## config.mk

```make
export PLATFORM = asap7
export DESIGN_NAME = universal_shift_register_param_flat
export DESIGN_NICKNAME = d
export VERILOG_FILES = /design/src/rtl/usr_pkg.sv /design/src/rtl/usr_if.sv /design/src/rtl/usr_shift_unit.sv /design/src/rtl/universal_shift_register_param.sv /design/src/flat_wrapper.sv
export SDC_FILE = /design/constraint.sdc
export NUM_CORES = 1
export LEC_CHECK = 0
export ABC_AREA = 1
export BUFFER_PORTS_ARGS = -buffer_cell BUFx4_ASAP7_75t_R
export CORE_MARGIN = 3
export CORE_UTILIZATION = 55
export CORNER = BC
export CTS_CLUSTER_SIZE = 40
export DETAILED_ROUTE_END_ITERATION = 12
export GPL_ROUTABILITY_DRIVEN = 0
export GPL_TIMING_DRIVEN = 0
export PLACE_DENSITY = 0.78
export SLEW_MARGIN = 15
export SYNTH_ARGS = -nofsm -noshare
export SYNTH_HDL_FRONTEND = slang
export SYNTH_HIERARCHICAL = 1
export SYNTH_MINIMUM_KEEP_SIZE = 0
export SYNTH_SLANG_ARGS = --single-unit
```

## constraint.sdc

```tcl
# times in ps, capacitances in fF
create_clock -name clk -period 557 [get_ports clk]
set_input_delay 83.55 -clock clk [delete_from_list [all_inputs] [get_ports clk]]
set_output_delay 83.55 -clock clk [all_outputs]
set_load 0.5 [all_outputs]
```

## src/rtl/usr_pkg.sv

```systemverilog
// Shared definitions for the universal shift register: operation codes,
// burst FSM states and the burst-eligibility predicate.
package usr_pkg;

    localparam logic [2:0] MODE_HOLD = 3'b000;
    localparam logic [2:0] MODE_SHR  = 3'b001;
    localparam logic [2:0] MODE_SHL  = 3'b010;
    localparam logic [2:0] MODE_LOAD = 3'b011;
    localparam logic [2:0] MODE_ROR  = 3'b100;
    localparam logic [2:0] MODE_ROL  = 3'b101;
    localparam logic [2:0] MODE_ASR  = 3'b110;
    localparam logic [2:0] MODE_RSVD = 3'b111;

    typedef enum logic [0:0] {
        ST_IDLE  = 1'b0,
        ST_BURST = 1'b1
    } usr_state_t;

    // Only shifting/rotating ops can be repeated by the burst engine.
    function automatic logic is_burst_mode(input logic [2:0] m);
        return (m == MODE_SHR) || (m == MODE_SHL) || (m == MODE_ROR) ||
               (m == MODE_ROL) || (m == MODE_ASR);
    endfunction

endpackage

```

## src/rtl/usr_if.sv

```systemverilog
// Control/data bundle of the universal shift register; master drives the
// operation request, slave (the register) returns contents and burst status.
interface usr_if #(
    parameter int WIDTH = 4,
    parameter int CNT_W = $clog2(WIDTH) + 1
);
    logic             en;
    logic [2:0]       mode;
    logic [WIDTH-1:0] parin;
    logic             ser_in_msb;
    logic             ser_in_lsb;
    logic             start;
    logic [CNT_W-1:0] count;
    logic [WIDTH-1:0] out;
    logic             ser_out_lsb;
    logic             ser_out_msb;
    logic             busy;
    logic             done;

    modport master (
        output en, mode, parin, ser_in_msb, ser_in_lsb, start, count,
        input  out, ser_out_lsb, ser_out_msb, busy, done
    );

    modport slave (
        input  en, mode, parin, ser_in_msb, ser_in_lsb, start, count,
        output out, ser_out_lsb, ser_out_msb, busy, done
    );
endinterface

```

## src/rtl/usr_shift_unit.sv

```systemverilog
// Combinational next-value generator for every register operation; shared by
// single-op and burst paths so both execute identical arithmetic.
module usr_shift_unit
    import usr_pkg::*;
#(
    parameter int WIDTH = 4
) (
    input  logic [2:0]       mode,
    input  logic [WIDTH-1:0] cur,
    input  logic             ser_in_msb,
    input  logic             ser_in_lsb,
    input  logic [WIDTH-1:0] parin,
    output logic [WIDTH-1:0] nxt
);

    // Arithmetic shift keeps the sign bit, so repeated use saturates to all-sign.
    function automatic logic [WIDTH-1:0] asr1(input logic [WIDTH-1:0] v);
        logic signed [WIDTH-1:0] s;
        s = signed'(v);
        return unsigned'(s >>> 1);
    endfunction

    always_comb begin
        nxt = cur;
        case (mode)
            MODE_SHR:  nxt = {ser_in_msb, cur[WIDTH-1:1]};
            MODE_SHL:  nxt = {cur[WIDTH-2:0], ser_in_lsb};
            MODE_LOAD: nxt = parin;
            MODE_ROR:  nxt = {cur[0], cur[WIDTH-1:1]};
            MODE_ROL:  nxt = {cur[WIDTH-2:0], cur[WIDTH-1]};
            MODE_ASR:  nxt = asr1(cur);
            default:   nxt = cur;
        endcase
    end

endmodule

```

## src/rtl/universal_shift_register_param.sv

```systemverilog
// Parametrised universal shift register with a start/count burst engine that
// repeats one latched shift or rotate op and flags completion with a done pulse.
module universal_shift_register_param
    import usr_pkg::*;
#(
    parameter int WIDTH = 4,
    parameter int CNT_W = $clog2(WIDTH) + 1
) (
    input logic   clk,
    input logic   clr,
    usr_if.slave  bus
);

    usr_state_t       state_p0, state_nxt;
    logic [WIDTH-1:0] data_p0, data_nxt;
    logic [CNT_W-1:0] rem_p0, rem_nxt;
    logic [2:0]       bmode_p0, bmode_nxt;
    logic             done_p0, done_nxt;
    logic [2:0]       op_mode;
    logic [WIDTH-1:0] op_result;

    // During a burst the latched op drives the unit; live mode is ignored.
    assign op_mode = (state_p0 == ST_BURST) ? bmode_p0 : bus.mode;

    usr_shift_unit #(.WIDTH(WIDTH)) u_shift (
        .mode       (op_mode),
        .cur        (data_p0),
        .ser_in_msb (bus.ser_in_msb),
        .ser_in_lsb (bus.ser_in_lsb),
        .parin      (bus.parin),
        .nxt        (op_result)
    );

    // Stage p0: architectural register, burst FSM, remaining count, done flag
    always_ff @(posedge clk or posedge clr) begin
        if (clr) begin
            state_p0 <= ST_IDLE;
            data_p0  <= '0;
            rem_p0   <= '0;
            bmode_p0 <= MODE_HOLD;
            done_p0  <= 1'b0;
        end else begin
            state_p0 <= state_nxt;
            data_p0  <= data_nxt;
            rem_p0   <= rem_nxt;
            bmode_p0 <= bmode_nxt;
            done_p0  <= done_nxt;
        end
    end

    always_comb begin
        state_nxt = state_p0;
        data_nxt  = data_p0;
        rem_nxt   = rem_p0;
        bmode_nxt = bmode_p0;
        done_nxt  = done_p0;
        if (bus.en) begin
            done_nxt = 1'b0;
            data_nxt = op_result;
            case (state_p0)
                ST_IDLE: begin
                    if (bus.start && is_burst_mode(bus.mode)) begin
                        if (bus.count == '0) begin
                            data_nxt = data_p0;
                            done_nxt = 1'b1;
                        end else begin
                            bmode_nxt = bus.mode;
                            rem_nxt   = bus.count - CNT_W'(1);
                            if (bus.count == CNT_W'(1))
                                done_nxt = 1'b1;
                            else
                                state_nxt = ST_BURST;
                        end
                    end
                end
                ST_BURST: begin
                    rem_nxt = rem_p0 - CNT_W'(1);
                    if (rem_p0 == CNT_W'(1)) begin
                        state_nxt = ST_IDLE;
                        done_nxt  = 1'b1;
                    end
                end
                default: state_nxt = ST_IDLE;
            endcase
        end
    end

    assign bus.out         = data_p0;
    assign bus.ser_out_lsb = data_p0[0];
    assign bus.ser_out_msb = data_p0[WIDTH-1];
    assign bus.busy        = (state_p0 == ST_BURST);
    assign bus.done        = done_p0;

endmodule
```

## src/flat_wrapper.sv

```systemverilog
// flat-port wrapper written by rule: the top's interface ports become plain ports
module universal_shift_register_param_flat import usr_pkg::*;
#(
    parameter int WIDTH = 4,
    parameter int CNT_W = $clog2(WIDTH) + 1
)
  (clk, clr, bus_en, bus_mode, bus_parin, bus_ser_in_msb, bus_ser_in_lsb, bus_start, bus_count, bus_out, bus_ser_out_lsb, bus_ser_out_msb, bus_busy, bus_done);
  usr_if #(.WIDTH(WIDTH), .CNT_W(CNT_W)) bus_i ();
  input logic clk;
  input logic clr;
  input wire logic [$bits(bus_i.en)-1:0] bus_en;
  input wire logic [$bits(bus_i.mode)-1:0] bus_mode;
  input wire logic [$bits(bus_i.parin)-1:0] bus_parin;
  input wire logic [$bits(bus_i.ser_in_msb)-1:0] bus_ser_in_msb;
  input wire logic [$bits(bus_i.ser_in_lsb)-1:0] bus_ser_in_lsb;
  input wire logic [$bits(bus_i.start)-1:0] bus_start;
  input wire logic [$bits(bus_i.count)-1:0] bus_count;
  output wire logic [$bits(bus_i.out)-1:0] bus_out;
  output wire logic [$bits(bus_i.ser_out_lsb)-1:0] bus_ser_out_lsb;
  output wire logic [$bits(bus_i.ser_out_msb)-1:0] bus_ser_out_msb;
  output wire logic [$bits(bus_i.busy)-1:0] bus_busy;
  output wire logic [$bits(bus_i.done)-1:0] bus_done;
  assign bus_i.en = bus_en;
  assign bus_i.mode = bus_mode;
  assign bus_i.parin = bus_parin;
  assign bus_i.ser_in_msb = bus_ser_in_msb;
  assign bus_i.ser_in_lsb = bus_ser_in_lsb;
  assign bus_i.start = bus_start;
  assign bus_i.count = bus_count;
  assign bus_out = bus_i.out;
  assign bus_ser_out_lsb = bus_i.ser_out_lsb;
  assign bus_ser_out_msb = bus_i.ser_out_msb;
  assign bus_busy = bus_i.busy;
  assign bus_done = bus_i.done;
  universal_shift_register_param #(.WIDTH(WIDTH), .CNT_W(CNT_W)) u_core (.clk(clk), .clr(clr), .bus(bus_i));
endmodule
```

==> results.tsv, run 1 <==
stage	metric	value	unit
route	via_per_inst	5.708	
finish	finalNetCount	218	
synthesis	synth_area_leaders	DFFASRHQNx1 23%, NOR2x1 12%, OAI21x1 11%, NAND2x1 9.4%, AOI21x1 9.0%	
route	wirelength	374	um
floorplanning	die_w	11.95	um
route	route.m4.wl	46	um
timing	period_share	45.06	%
synthesis	netlist.area_leader.share	23.34	%
floorplanning	num_rows	21	
global_routing	grt_pass1_wl	618	um
route	drtIter0Drc	36	
worst_setup_path	r2r_end	u_core/bus.out[1]	
run	max-cap-violations	0	
floorplanning	start_util	58.41	%
clock_network	clkLatencyLatePin	31	ps
route	dr_wl_m3	178	um
clock_network	clock_path_buffers	2	
global_routing	first_global_vias	1386	
clock_network	cts.sinks	12	
route	avgRoutedWirePerCell	1.539	um
floorplanning	core_area	33.37	sq um
synthesis	synth_common_cells	26 x INVx1, 26 x NOR2x1, 21 x NAND2x1	
worst_setup_path	cp_common_cell	NOR2x1	
synthesis	synthCells	164	
route	dr.pass1.iters	2	
global_routing	grt_max_degree	13	
clock_network	cts_made_buffers	3	
timing	hold_viol_final	0	
timing	rsz0062_at_grt	no	
timing	fmax	3984	MHz
clock_network	postCtsSetupRepairBufs	0	
worst_setup_path	required	575	ps
synthesis	async_reset_ff_share	100.0	%
synthesis	syn_area	19.49	sq um
worst_setup_path	cp_slowest_stage_delay	43	ps
synthesis	synth_top_cell_by_area	DFFASRHQNx1	
clock_network	cts_max_level	1	
timing	fin_skew	2.250	ps
synthesis	synth_ff_type	DFFASRHQNx1	
status	status	finished, final reports clean	
floorplanning	dieArea	142.9	sq um
finish	n_antenna_cell	0	
worst_setup_path	worst_setup_path_start_kind	flip-flop	
synthesis	synth-seq-area-share	23.34	%
clock_network	cts_resized	0	
worst_setup_path	cp_cell_sequence	BUFx6f > BUFx2 > NOR2x1 > AO21x1 > BUFx6f > NAND2x2 > INVx3 > OAI21x1 > NOR2x1 > AOI21x1 > AOI21x1 > NOR2x1	
worst_setup_path	cp_data_arrival_time	269	ps
timing	worst_slew_margin_rel	76.30	%
worst_setup_path	crit_type	flip-flop to flip-flop	
worst_setup_path	crit_end	u_core/bus.out[1]	
place	hpwlAfterDp	334.1	um
place	io_buffers	22	
clock_network	hold_buffers	0	
worst_setup_path	ff2ff_setup_slack	306	ps
synthesis	synth_area_per_cell	0.1189	sq um
finish	drive_gt1_share	26.37	%
timing	tightest_slew	75.84	ps
clock_network	cts_root_buf	BUFx2	
synthesis	yosysWarnings	34	
min_path	hold_class	flip-flop to flip-flop	
worst_setup_path	r2r_cells	12	
timing	timing.hold.ws	48.33	ps
power	p_leak	0.01266	uW
route	vias	1387	
finish	syn_to_final_growth	22.29	%
worst_setup_path	critPathCaptureType	flip-flop	
clock_network	clk_pin_slew	16	ps
worst_setup_path	cp_max_fo	10	
global_routing	grt.total_usage	3.338	%
timing	fin_crit	251.0	ps
worst_setup_path	reg2reg_from	u_core/bus.busy	
clock_network	cts_tree	built	
floorplanning	ios	24	
global_routing	gr-total-overflow	0	
worst_setup_path	cp_slowest_cell	DFFASRHQNx1	
power	irDropWorstVdd	10.22	mV
route	wl_m2	127	um
route	drc	0	
timing	final.setup.tns	0	ps
route	antenna_left	0	
power	power_density	16550	nW/um^2
floorplanning	die_h	11.95	um
timing	slew_viol_final	0	
synthesis	ys_seq_elements	12	
worst_setup_path	setup.worst_path.start	u_core/bus.busy	
synthesis	ys_types	26	
power	p_total	394.5	uW
timing	finalSetupViolCount	0	
## layer usage
layer  up-vias  track usage, %  share of wire, %
M4           8           1.913                12
M5           0           1.537               5.6
M3          54           6.759                48
M6           0               0                 0
M2         755           6.122                34
M1         570               -                 -
M7           -               0                 0
## power by group
group,switching (uW),internal (uW),total [uW]
Clock,11.2,15.3,26.5
Combinational,175,125,299
Sequential,11.2,57.4,68.6
Total,197,197,394
## critical path: cells and delay by family (launching register included)
kind                   cells  cell delay, ps
buffers and inverters      4              69
AO/OA/AOI/OAI              4              67
AND/OR/NAND/NOR            4              53
flip-flops                 1              43
## through the flow
| stage | instances | setup slack (ps) | utilization (%) | instance area, sq um |
|---|---|---|---|---|
| after CTS | 243 | 307.6 | 71.43 | 23.84 |
| after global routing | 243 | 297.0 | 71.43 | 23.84 |
| after detailed placement | 239 | 305.7 | 70.25 | 23.44 |
| after floorplan | 175 | 322.4 | - | 19.97 |
| after global placement | 239 | 307.5 | 70.25 | 23.44 |
| final | 243 | 306.0 | 71.43 | 23.84 |
## cells by family (layout without fill, tap and decap cells)
group	after synthesis	in the layout	share of synthesized area [%]
simple gates	72	72	39.19
xor+xnor	2	2	1.645
other cells	1	12	0.2244
compound gates	39	39	22.74
flops	12	12	23.34
buf+inv	38	64	12.86
## area by class of cell
cell class,count,area [sq um]
Multi-Input combinational cell,113,12.39
Fill cell,183,9.535
Sequential cell,12,4.549
Timing Repair Buffer,22,2.245
Inverter,30,1.560
Tap cell,42,1.225
Buffer,8,0.9477
Tie cell,12,0.5249
Clock buffer,4,0.3937
## state kept, by name, indices dropped and copies added, names as in the netlist
register / flops
u_core/rem_p0: 3
u_core/bus.busy: 1
u_core/bus.done: 1
u_core/bus.out: 4
u_core/bmode_p0: 3
## how the worst min path moves through the flow
stage / start / to / slack [ps] / depth (start not counted)
6_report: u_core/bmode_p0[1] / u_core/bmode_p0[1] / 48 / 3
4_1_cts: u_core/bus.done / u_core/bus.done / 49 / 3
3_3_place_gp: u_core/bmode_p0[0] / u_core/bmode_p0[0] / 48 / 3
2_1_floorplan: u_core/bus.done / u_core/bus.done / 45 / 3
3_5_place_dp: u_core/bus.done / u_core/bus.done / 48 / 3
5_1_grt: u_core/bmode_p0[0] / u_core/bmode_p0[0] / 51 / 3
## cells in the final DEF, fill, tap and decap left out, types with 3 or more instances in the layout
master	Yosys	layout
INVx1	26	26
NOR2x1	26	26
BUFx4	0	22
NAND2x1	21	21
OAI21x1	19	19
AOI21x1	15	15
DFFASRHQNx1	12	12
TIEHIx1	1	12
NAND3x1	7	7
BUFx2	3	6
BUFx6f	5	5
NOR3x1	4	4
NAND2x2	3	3
AND2x2	3	3
AO21x1	3	3
Note: power is estimated with default switching activity, not from simulation.
==> run 2: changes to the inputs <==
Settings changed: ABC_AREA 1 to 0, PLACE_DENSITY 0.78 to 0.79.
Clock period 557 ps to 235 ps, I/O delays scaled along.
==> run 2 against run 1 <==
- largest power group unchanged
- clock power up 140%
- non-clock buffer count up 1
- design area down 15%
- highest routed layer unchanged
- die area down 9.4%
==> results.tsv, run 2 <==
stage	metric	value	unit	change
timing	final.setup.tns	0	ps	unchanged
clock_network	cts_max_level	1		unchanged
route	avgRoutedWirePerCell	1.716	um	+12%
min_path	hold_class	input pin to flip-flop		
synthesis	synth.most_common_cell	OA21x2		
place	hpwlAfterDp	296.6	um	-11%
finish	syn_to_final_growth	27.13	%	
finish	drive_gt1_share	42.35	%	+16 points
synthesis	synth_area_per_cell	0.1205	sq um	+1.4%
floorplanning	dieArea	129.4	sq um	-9.4%
clock_network	cts_tree	built		
place	io_buffers	22		unchanged
route	dr.pass1.iters	2		unchanged
floorplanning	die_h	11.38	um	-4.8%
worst_setup_path	cp_data_arrival_time	248	ps	-21 ps
worst_setup_path	critical_path_buf_inv_count	4		unchanged
synthesis	synthCells	132		-20%
synthesis	synth_ff_type	DFFASRHQNx1		
clock_network	hold_buffers	0		unchanged
finish	n_fill_cell	139		-24%
floorplanning	core_area	27.43	sq um	-18%
route	wirelength	357	um	-4.5%
synthesis	netlist.area_leader.share	28.60	%	+5.3 points
finish	n_antenna_cell	0		unchanged
worst_setup_path	cp_cell_sequence	BUFx6f > INVx4 > BUFx6f > NAND2x1 > OA21x2 > BUFx6f > OA21x2 > OA21x2 > AO21x1 > AND3x2 > AO21x2		
finish	seqCellArea	4.549	sq um	unchanged
timing	fmax	4330	MHz	+8.7%
finish	largest_reg_flops	4		unchanged
power	p_total	824.2	uW	+110%
worst_setup_path	cp.depth	11		-1
worst_setup_path	cp_slowest_cell	DFFASRHQNx1		
finish	finalNetCount	187		-14%
power	irDropWorstVdd	17.52	mV	+71%
global_routing	grt.total_usage	3.389	%	+0.050 points
synthesis	syn_area	15.91	sq um	-18%
synthesis	ys_types	29		+12%
timing	finalSetupViolCount	0		unchanged
floorplanning	start_util	58.00	%	-0.41 points
clock_network	cts_root_buf	BUFx2		
synthesis	synth_area_leaders	DFFASRHQNx1 29%, OA21x2 11%, AO21x1 7.7%, NAND2x1 5.5%, OR3x1 4.9%		
timing	fin_crit	230.9	ps	-20.03 ps
clock_network	clk_pin_slew	18	ps	+2 ps
worst_setup_path	reg2reg_from	u_core/bus.busy		
route	antenna_left	0		unchanged
global_routing	gr-total-overflow	0		unchanged
timing	period_share	98.28	%	+53 points
timing	fin_skew	2.367	ps	+0.1170 ps
synthesis	ys_seq_elements	12		unchanged
worst_setup_path	cp_max_fo	10		unchanged
finish	utilization	73.74	%	+2.3 points
worst_setup_path	r2r_cells	11		-1
worst_setup_path	cp_slowest_stage_delay	44	ps	about the same
finish	multi_input_area	9.652	sq um	-22%
timing	hold_viol_final	0		unchanged
timing	worst_slew_margin_rel	77.33	%	+1.0 points
clock_network	cts_made_buffers	3		unchanged
route	via_per_inst	6.197		+8.6%
finish	layout_common_cells	22 x BUFx4, 17 x OA21x2, 14 x AO21x1		
clock_network	clkLatencyLatePin	31	ps	about the same
synthesis	synth_common_cells	17 x OA21x2, 14 x AO21x1, 13 x INVx1		
run	max-cap-violations	0		unchanged
synthesis	synth-seq-area-share	28.60	%	+5.3 points
synthesis	yosysWarnings	34		unchanged
route	drc	0		unchanged
floorplanning	die_w	11.38	um	-4.8%
worst_setup_path	setup.worst_path.start	u_core/bus.busy		
power	p_leak	0.01125	uW	-11%
route	vias	1289		-7.1%
worst_setup_path	critical_path.top_delay_family	compound AO/OA/AOI/OAI gates		
global_routing	grt_pass1_wl	567	um	-8.3%
worst_setup_path	crit_type	flip-flop to flip-flop		
status	status	finished, final reports clean		
global_routing	grt_max_degree	13		unchanged
worst_setup_path	worst_setup_path_start_kind	flip-flop		
timing	rsz0062_at_grt	no		
global_routing	first_global_vias	1216		-12%
clock_network	clock_path_buffers	2		unchanged
power	power_density	40760	nW/um^2	+150%
worst_setup_path	critPathCaptureType	flip-flop		
clock_network	cts.sinks	12		unchanged
timing	tightest_slew	72.54	ps	-3.306 ps
finish	final_common_cell	BUFx4		
synthesis	synth_top_cell_by_area	DFFASRHQNx1		
route	drtIter0Drc	49		+36%
floorplanning	num_rows	19		-9.5%
floorplanning	ios	24		unchanged
min_path	min_from	bus_en		
finish	fin_cells	208		-14%
min_path	holdPathStages	2		-1
synthesis	async_reset_ff_share	100.0	%	unchanged
timing	slew_viol_final	0		unchanged
worst_setup_path	required	252	ps	-323 ps
place	place_inst	203		-15%
## run 2: cell count changes after synthesis, moves of 6 or more
cell,delta
OR3x1,+9
OAI21x1,-17
NAND3x1,-6
NOR2x1,-24
NAND2x1,-11
INVx1,-13
OA21x2,+15
AND3x1,+6
AO21x1,+11
AOI21x1,-10
## run 2: logic make-up (layout without fill, tap and decap cells)
kind of cell / Yosys count / in the layout / synth area share, %
XOR/XNOR: 2 / 2 / 2.016
AO/OA/AOI/OAI: 47 / 47 / 31.81
buffers and inverters: 24 / 51 / 10.45
flip-flops: 12 / 12 / 28.60
other: 1 / 12 / 0.2750
AND/OR/NAND/NOR: 46 / 46 / 26.86
## run 2: area by class of cell
| cell class | instances | area share [%] |
|---|---|---|
| plain buffers | 8 | 4.398 |
| clock buffers | 4 | 1.947 |
| inverters | 16 | 3.821 |
| multi-input cells | 95 | 47.73 |
| flip-flops and latches | 12 | 22.49 |
| well taps | 38 | 5.479 |
| tie cells | 12 | 2.596 |
| repair buffers | 23 | 11.54 |
## run 2: per-stage QoR
step	area, sq um	setup WS [ps]	hold WS, ps
2_1_floorplan	16.39	16.44	36.26
3_3_place_gp	19.74	7.537	37.78
3_5_place_dp	19.74	4.000	37.71
4_1_cts	20.22	5.598	14.62
5_1_grt	20.22	0.004108	14.86
6_report	20.22	4.052	15.54
## run 2: final timing paths
path	to	slack (ps)
max in group asynchronous	u_core/rem_p0[0]	198
worst min-delay path	u_core/bus.done	16
worst max-delay path	u_core/bus.out[3]	4
worst min register to register	u_core/bus.done	38
min in group asynchronous	u_core/bus.done	23
worst max register to register	u_core/bus.out[3]	4
## run 2: where the power goes
part | leakage, uW | internal, uW | switching (uW)
Sequential | 0.00142 | 135 | 31.0
Clock | 0.000283 | 36.2 | 26.5
Combinational | 0.00955 | 335 | 261
## run 2: metal layers
| layer | wire, um | part of all wire [%] | GRT usage [%] |
|---|---|---|---|
| M6 | 0 | 0 | 0 |
| M5 | 28 | 7.8 | 1.465 |
| M4 | 40 | 11 | 1.895 |
| M2 | 136 | 38 | 7.566 |
| M3 | 152 | 43 | 5.750 |
| M7 | 0 | 0 | 0 |
## run 2: repair_timing
| item | CTS | global route |
|---|---|---|
| endpoints found under the hold margin | 0 | 0 |
| endpoints found under the setup margin | 1 | 0 |
| resized for setup | 0 | 0 |
| setup buffers | 1 | 0 |
==> run 3: changes to the inputs <==
Settings changed: CORE_UTILIZATION 55 to 41, PLACE_DENSITY 0.79 to 0.62.
Clock period 235 ps to 216 ps, I/O delays scaled along.
==> run 3 against run 2 <==
- maximum frequency up 9.7%
- global-route usage down 0.38 points
- register-to-register slack about the same
- non-clock buffer count up 3
- clock-buffer cell count unchanged
- critical path depth down 1
- hold slack worse by 1.4 ps
- combinational power up 11%
- largest power group unchanged
==> results.tsv, run 3 (synthesized netlist as in run 2, its figures left out) <==
stage	metric	value	unit	change
worst_setup_path	cp.depth	10		-1
route	dr.pass1.iters	2		unchanged
clock_network	cts_root_buf	BUFx2		
worst_setup_path	worst_setup_path_start_kind	flip-flop		
floorplanning	die_w	12.23	um	+7.5%
floorplanning	core_area	36.57	sq um	+33%
worst_setup_path	r2r_end	u_core/bus.out[1]		
finish	drive_gt1_share	43.93	%	+1.6 points
clock_network	clock_path_buffers	2		unchanged
clock_network	clk_pin_slew	18	ps	about the same
worst_setup_path	critical_path_buf_inv_count	3		-1
status	status	finished, final reports clean		
clock_network	clkLatencyLatePin	31	ps	about the same
power	p_int	561.5	uW	+11%
finish	n_antenna_cell	0		unchanged
route	dr_wl_m3	157	um	+3.3%
min_path	hold_path_end	u_core/bus.done		
route	wirelength	367	um	+2.8%
finish	finalNetCount	190		+1.6%
route	drtIter0Drc	39		-20%
route	via_per_inst	6.115		-1.3%
finish	layout_common_cells	22 x BUFx4, 17 x OA21x2, 14 x AO21x1		
global_routing	grt.total_usage	3.008	%	-0.38 points
min_path	hold_class	input pin to flip-flop		
place	hpwlAfterDp	294.8	um	-0.61%
worst_setup_path	reg2reg_from	u_core/bus.busy		
power	switchingPower	349.3	uW	+9.8%
worst_setup_path	cp_slowest_cell	DFFASRHQNx1		
timing	finalSetupViolCount	0		unchanged
place	dp_slack	-9.293	ps	-13.29 ps
timing	fmax	4751	MHz	+9.7%
route	antenna_left	0		unchanged
timing	worst_slew_margin_rel	76.90	%	-0.43 points
worst_setup_path	cp_cell_sequence	BUFx6f > INVx6 > NAND2x1 > OA21x2 > BUFx6f > OR3x1 > AO21x1 > OA21x2 > OA21x2 > AO21x2		
finish	final_common_cell	BUFx4		
timing	period_share	97.45	%	-0.83 points
min_path	min_from	bus_en		
worst_setup_path	cp_slowest_stage_delay	44	ps	about the same
global_routing	grt_max_degree	17		+4
min_path	holdPathStages	2		unchanged
worst_setup_path	cp_data_arrival_time	228	ps	-20 ps
worst_setup_path	cp_common_cell	OA21x2		
worst_setup_path	required	233	ps	-19 ps
timing	slew_viol_final	0		unchanged
route	drc	0		unchanged
worst_setup_path	r2r_cells	10		-1
timing	rsz0062_at_grt	no		
route	vias	1327		+2.9%
global_routing	gr-total-overflow	0		unchanged
power	irDropWorstVdd	7.187	mV	-59%
worst_setup_path	critical_path.top_delay_family	compound AO/OA/AOI/OAI gates		
place	place_inst	209		+3.0%
clock_network	cts_made_buffers	3		unchanged
timing	tightest_slew	73.92	ps	+1.380 ps
power	combPwrFrac	72.8	%	+0.5 points
floorplanning	start_util	43.50	%	-15 points
finish	largest_reg_flops	4		unchanged
route	wl_m2	139	um	+2.2%
floorplanning	num_rows	22		+3
clock_network	cts.sinks	12		unchanged
place	io_buffers	22		unchanged
run	max-cap-violations	0		unchanged
floorplanning	ios	24		unchanged
timing	hold_viol_final	0		unchanged
global_routing	first_global_vias	1276		+4.9%
route	avgRoutedWirePerCell	1.691	um	-1.5%
power	p_total	910.8	uW	+10%
clock_network	cts_tree	built		
power	seqPwrFrac	19.7	%	-0.4 points
power	power_density	44150	nW/um^2	+8.3%
finish	syn_to_final_growth	29.70	%	
power	p_leak	0.01144	uW	+1.7%
timing	fin_skew	2.358	ps	-0.008900 ps
global_routing	grt_pass1_wl	593	um	+4.6%
finish	n_fill_cell	214		+54%
timing	layout_setup_ws	5.511	ps	+1.459 ps
power	swShare	38.35	%	-0.23 points
finish	fin_cells	217		+4.3%
worst_setup_path	ff2ff_setup_slack	6	ps	about the same
route	route.m4.wl	39	um	-2.5%
timing	fin_crit	210.5	ps	-20.46 ps
power	clock_power_share	7.5	%	about the same
worst_setup_path	crit_type	flip-flop to flip-flop		
floorplanning	die_h	12.23	um	+7.5%
floorplanning	dieArea	149.5	sq um	+16%
clock_network	cts_max_level	1		unchanged
worst_setup_path	cp_max_fo	16		+6
worst_setup_path	critPathCaptureType	flip-flop		
## run 3: cell count changes in the layout (fill, tap and decap cells not counted), sizes merged
cell,previous run,this run
BUF,35,38
## run 3: per-layer routing
layer / share of wire (%) / vias up / GRT usage (%)
M1: - / 530 / -
M2: 38 / 698 / 6.399
M3: 43 / 82 / 5.314
M4: 11 / 17 / 1.514
M5: 8.2 / 0 / 1.541
M6: 0 / 0 / 0
M7: 0 / - / 0
## run 3: worst max-delay path by stage
stage / from / to / slack, ps
floorplan: u_core/bus.busy / u_core/bus.out[3] / 0.02
global placement: u_core/bus.busy / u_core/bus.out[3] / -9
detailed placement: u_core/bus.busy / u_core/bus.out[3] / -9
CTS: u_core/bus.busy / u_core/bus.out[3] / 6
global route: u_core/bus.busy / u_core/bus.out[3] / 0.2
finish: u_core/bus.busy / u_core/bus.out[1] / 6
## run 3: area by class of cell
type                       count  area, sq um  share of cell area (%)
buffer                         7       0.7436                   3.604
clock buffer                   4       0.3937                   1.908
inverter                      16       0.8165                   3.958
multi-input combinational     95        9.652                   46.78
sequential                    12        4.549                   22.05
tap                           44        1.283                   6.219
tie                           12       0.5249                   2.544
timing repair buffer          27        2.668                   12.93
## run 3: per-stage QoR
stage | utilization [%] | instance area, sq um | hold WS (ps) | setup TNS [ps]
2_1_floorplan | - | 16.53 | 33.47 | 0
3_5_place_dp | 54.86 | 20.06 | 38.24 | -22.04
5_1_grt | 56.42 | 20.63 | 12.35 | 0
4_1_cts | 56.42 | 20.63 | 13.01 | 0
6_report | 56.42 | 20.63 | 14.12 | 0
3_3_place_gp | 54.86 | 20.06 | 37.75 | -22.93
## run 3: power by group through the flow
stage                     registers (uW)  logic, uW  clock network (uW)
after global routing                 182        691                72.1
after detailed placement             183        652                   0
after global placement               182        651                   0
after CTS                            180        663                68.9
after floorplan                      179        548                   0
final                                180        663                68.1
## run 3: what timing repair did
action | CTS | global route
endpoints found under the setup margin | 4 | 0
hold buffers | 0 | 0
gates resized for setup | 1 | 0
setup buffers | 4 | 0
## run 3: worst reg2reg max path, stage delays in order (launching register included)
cell         delay, ps
DFFASRHQNx1         44
BUFx6f              16
INVx6               11
NAND2x1             12
OA21x2              23
BUFx6f              16
OR3x1               14
AO21x1              15
OA21x2              16
OA21x2              16
AO21x2              14
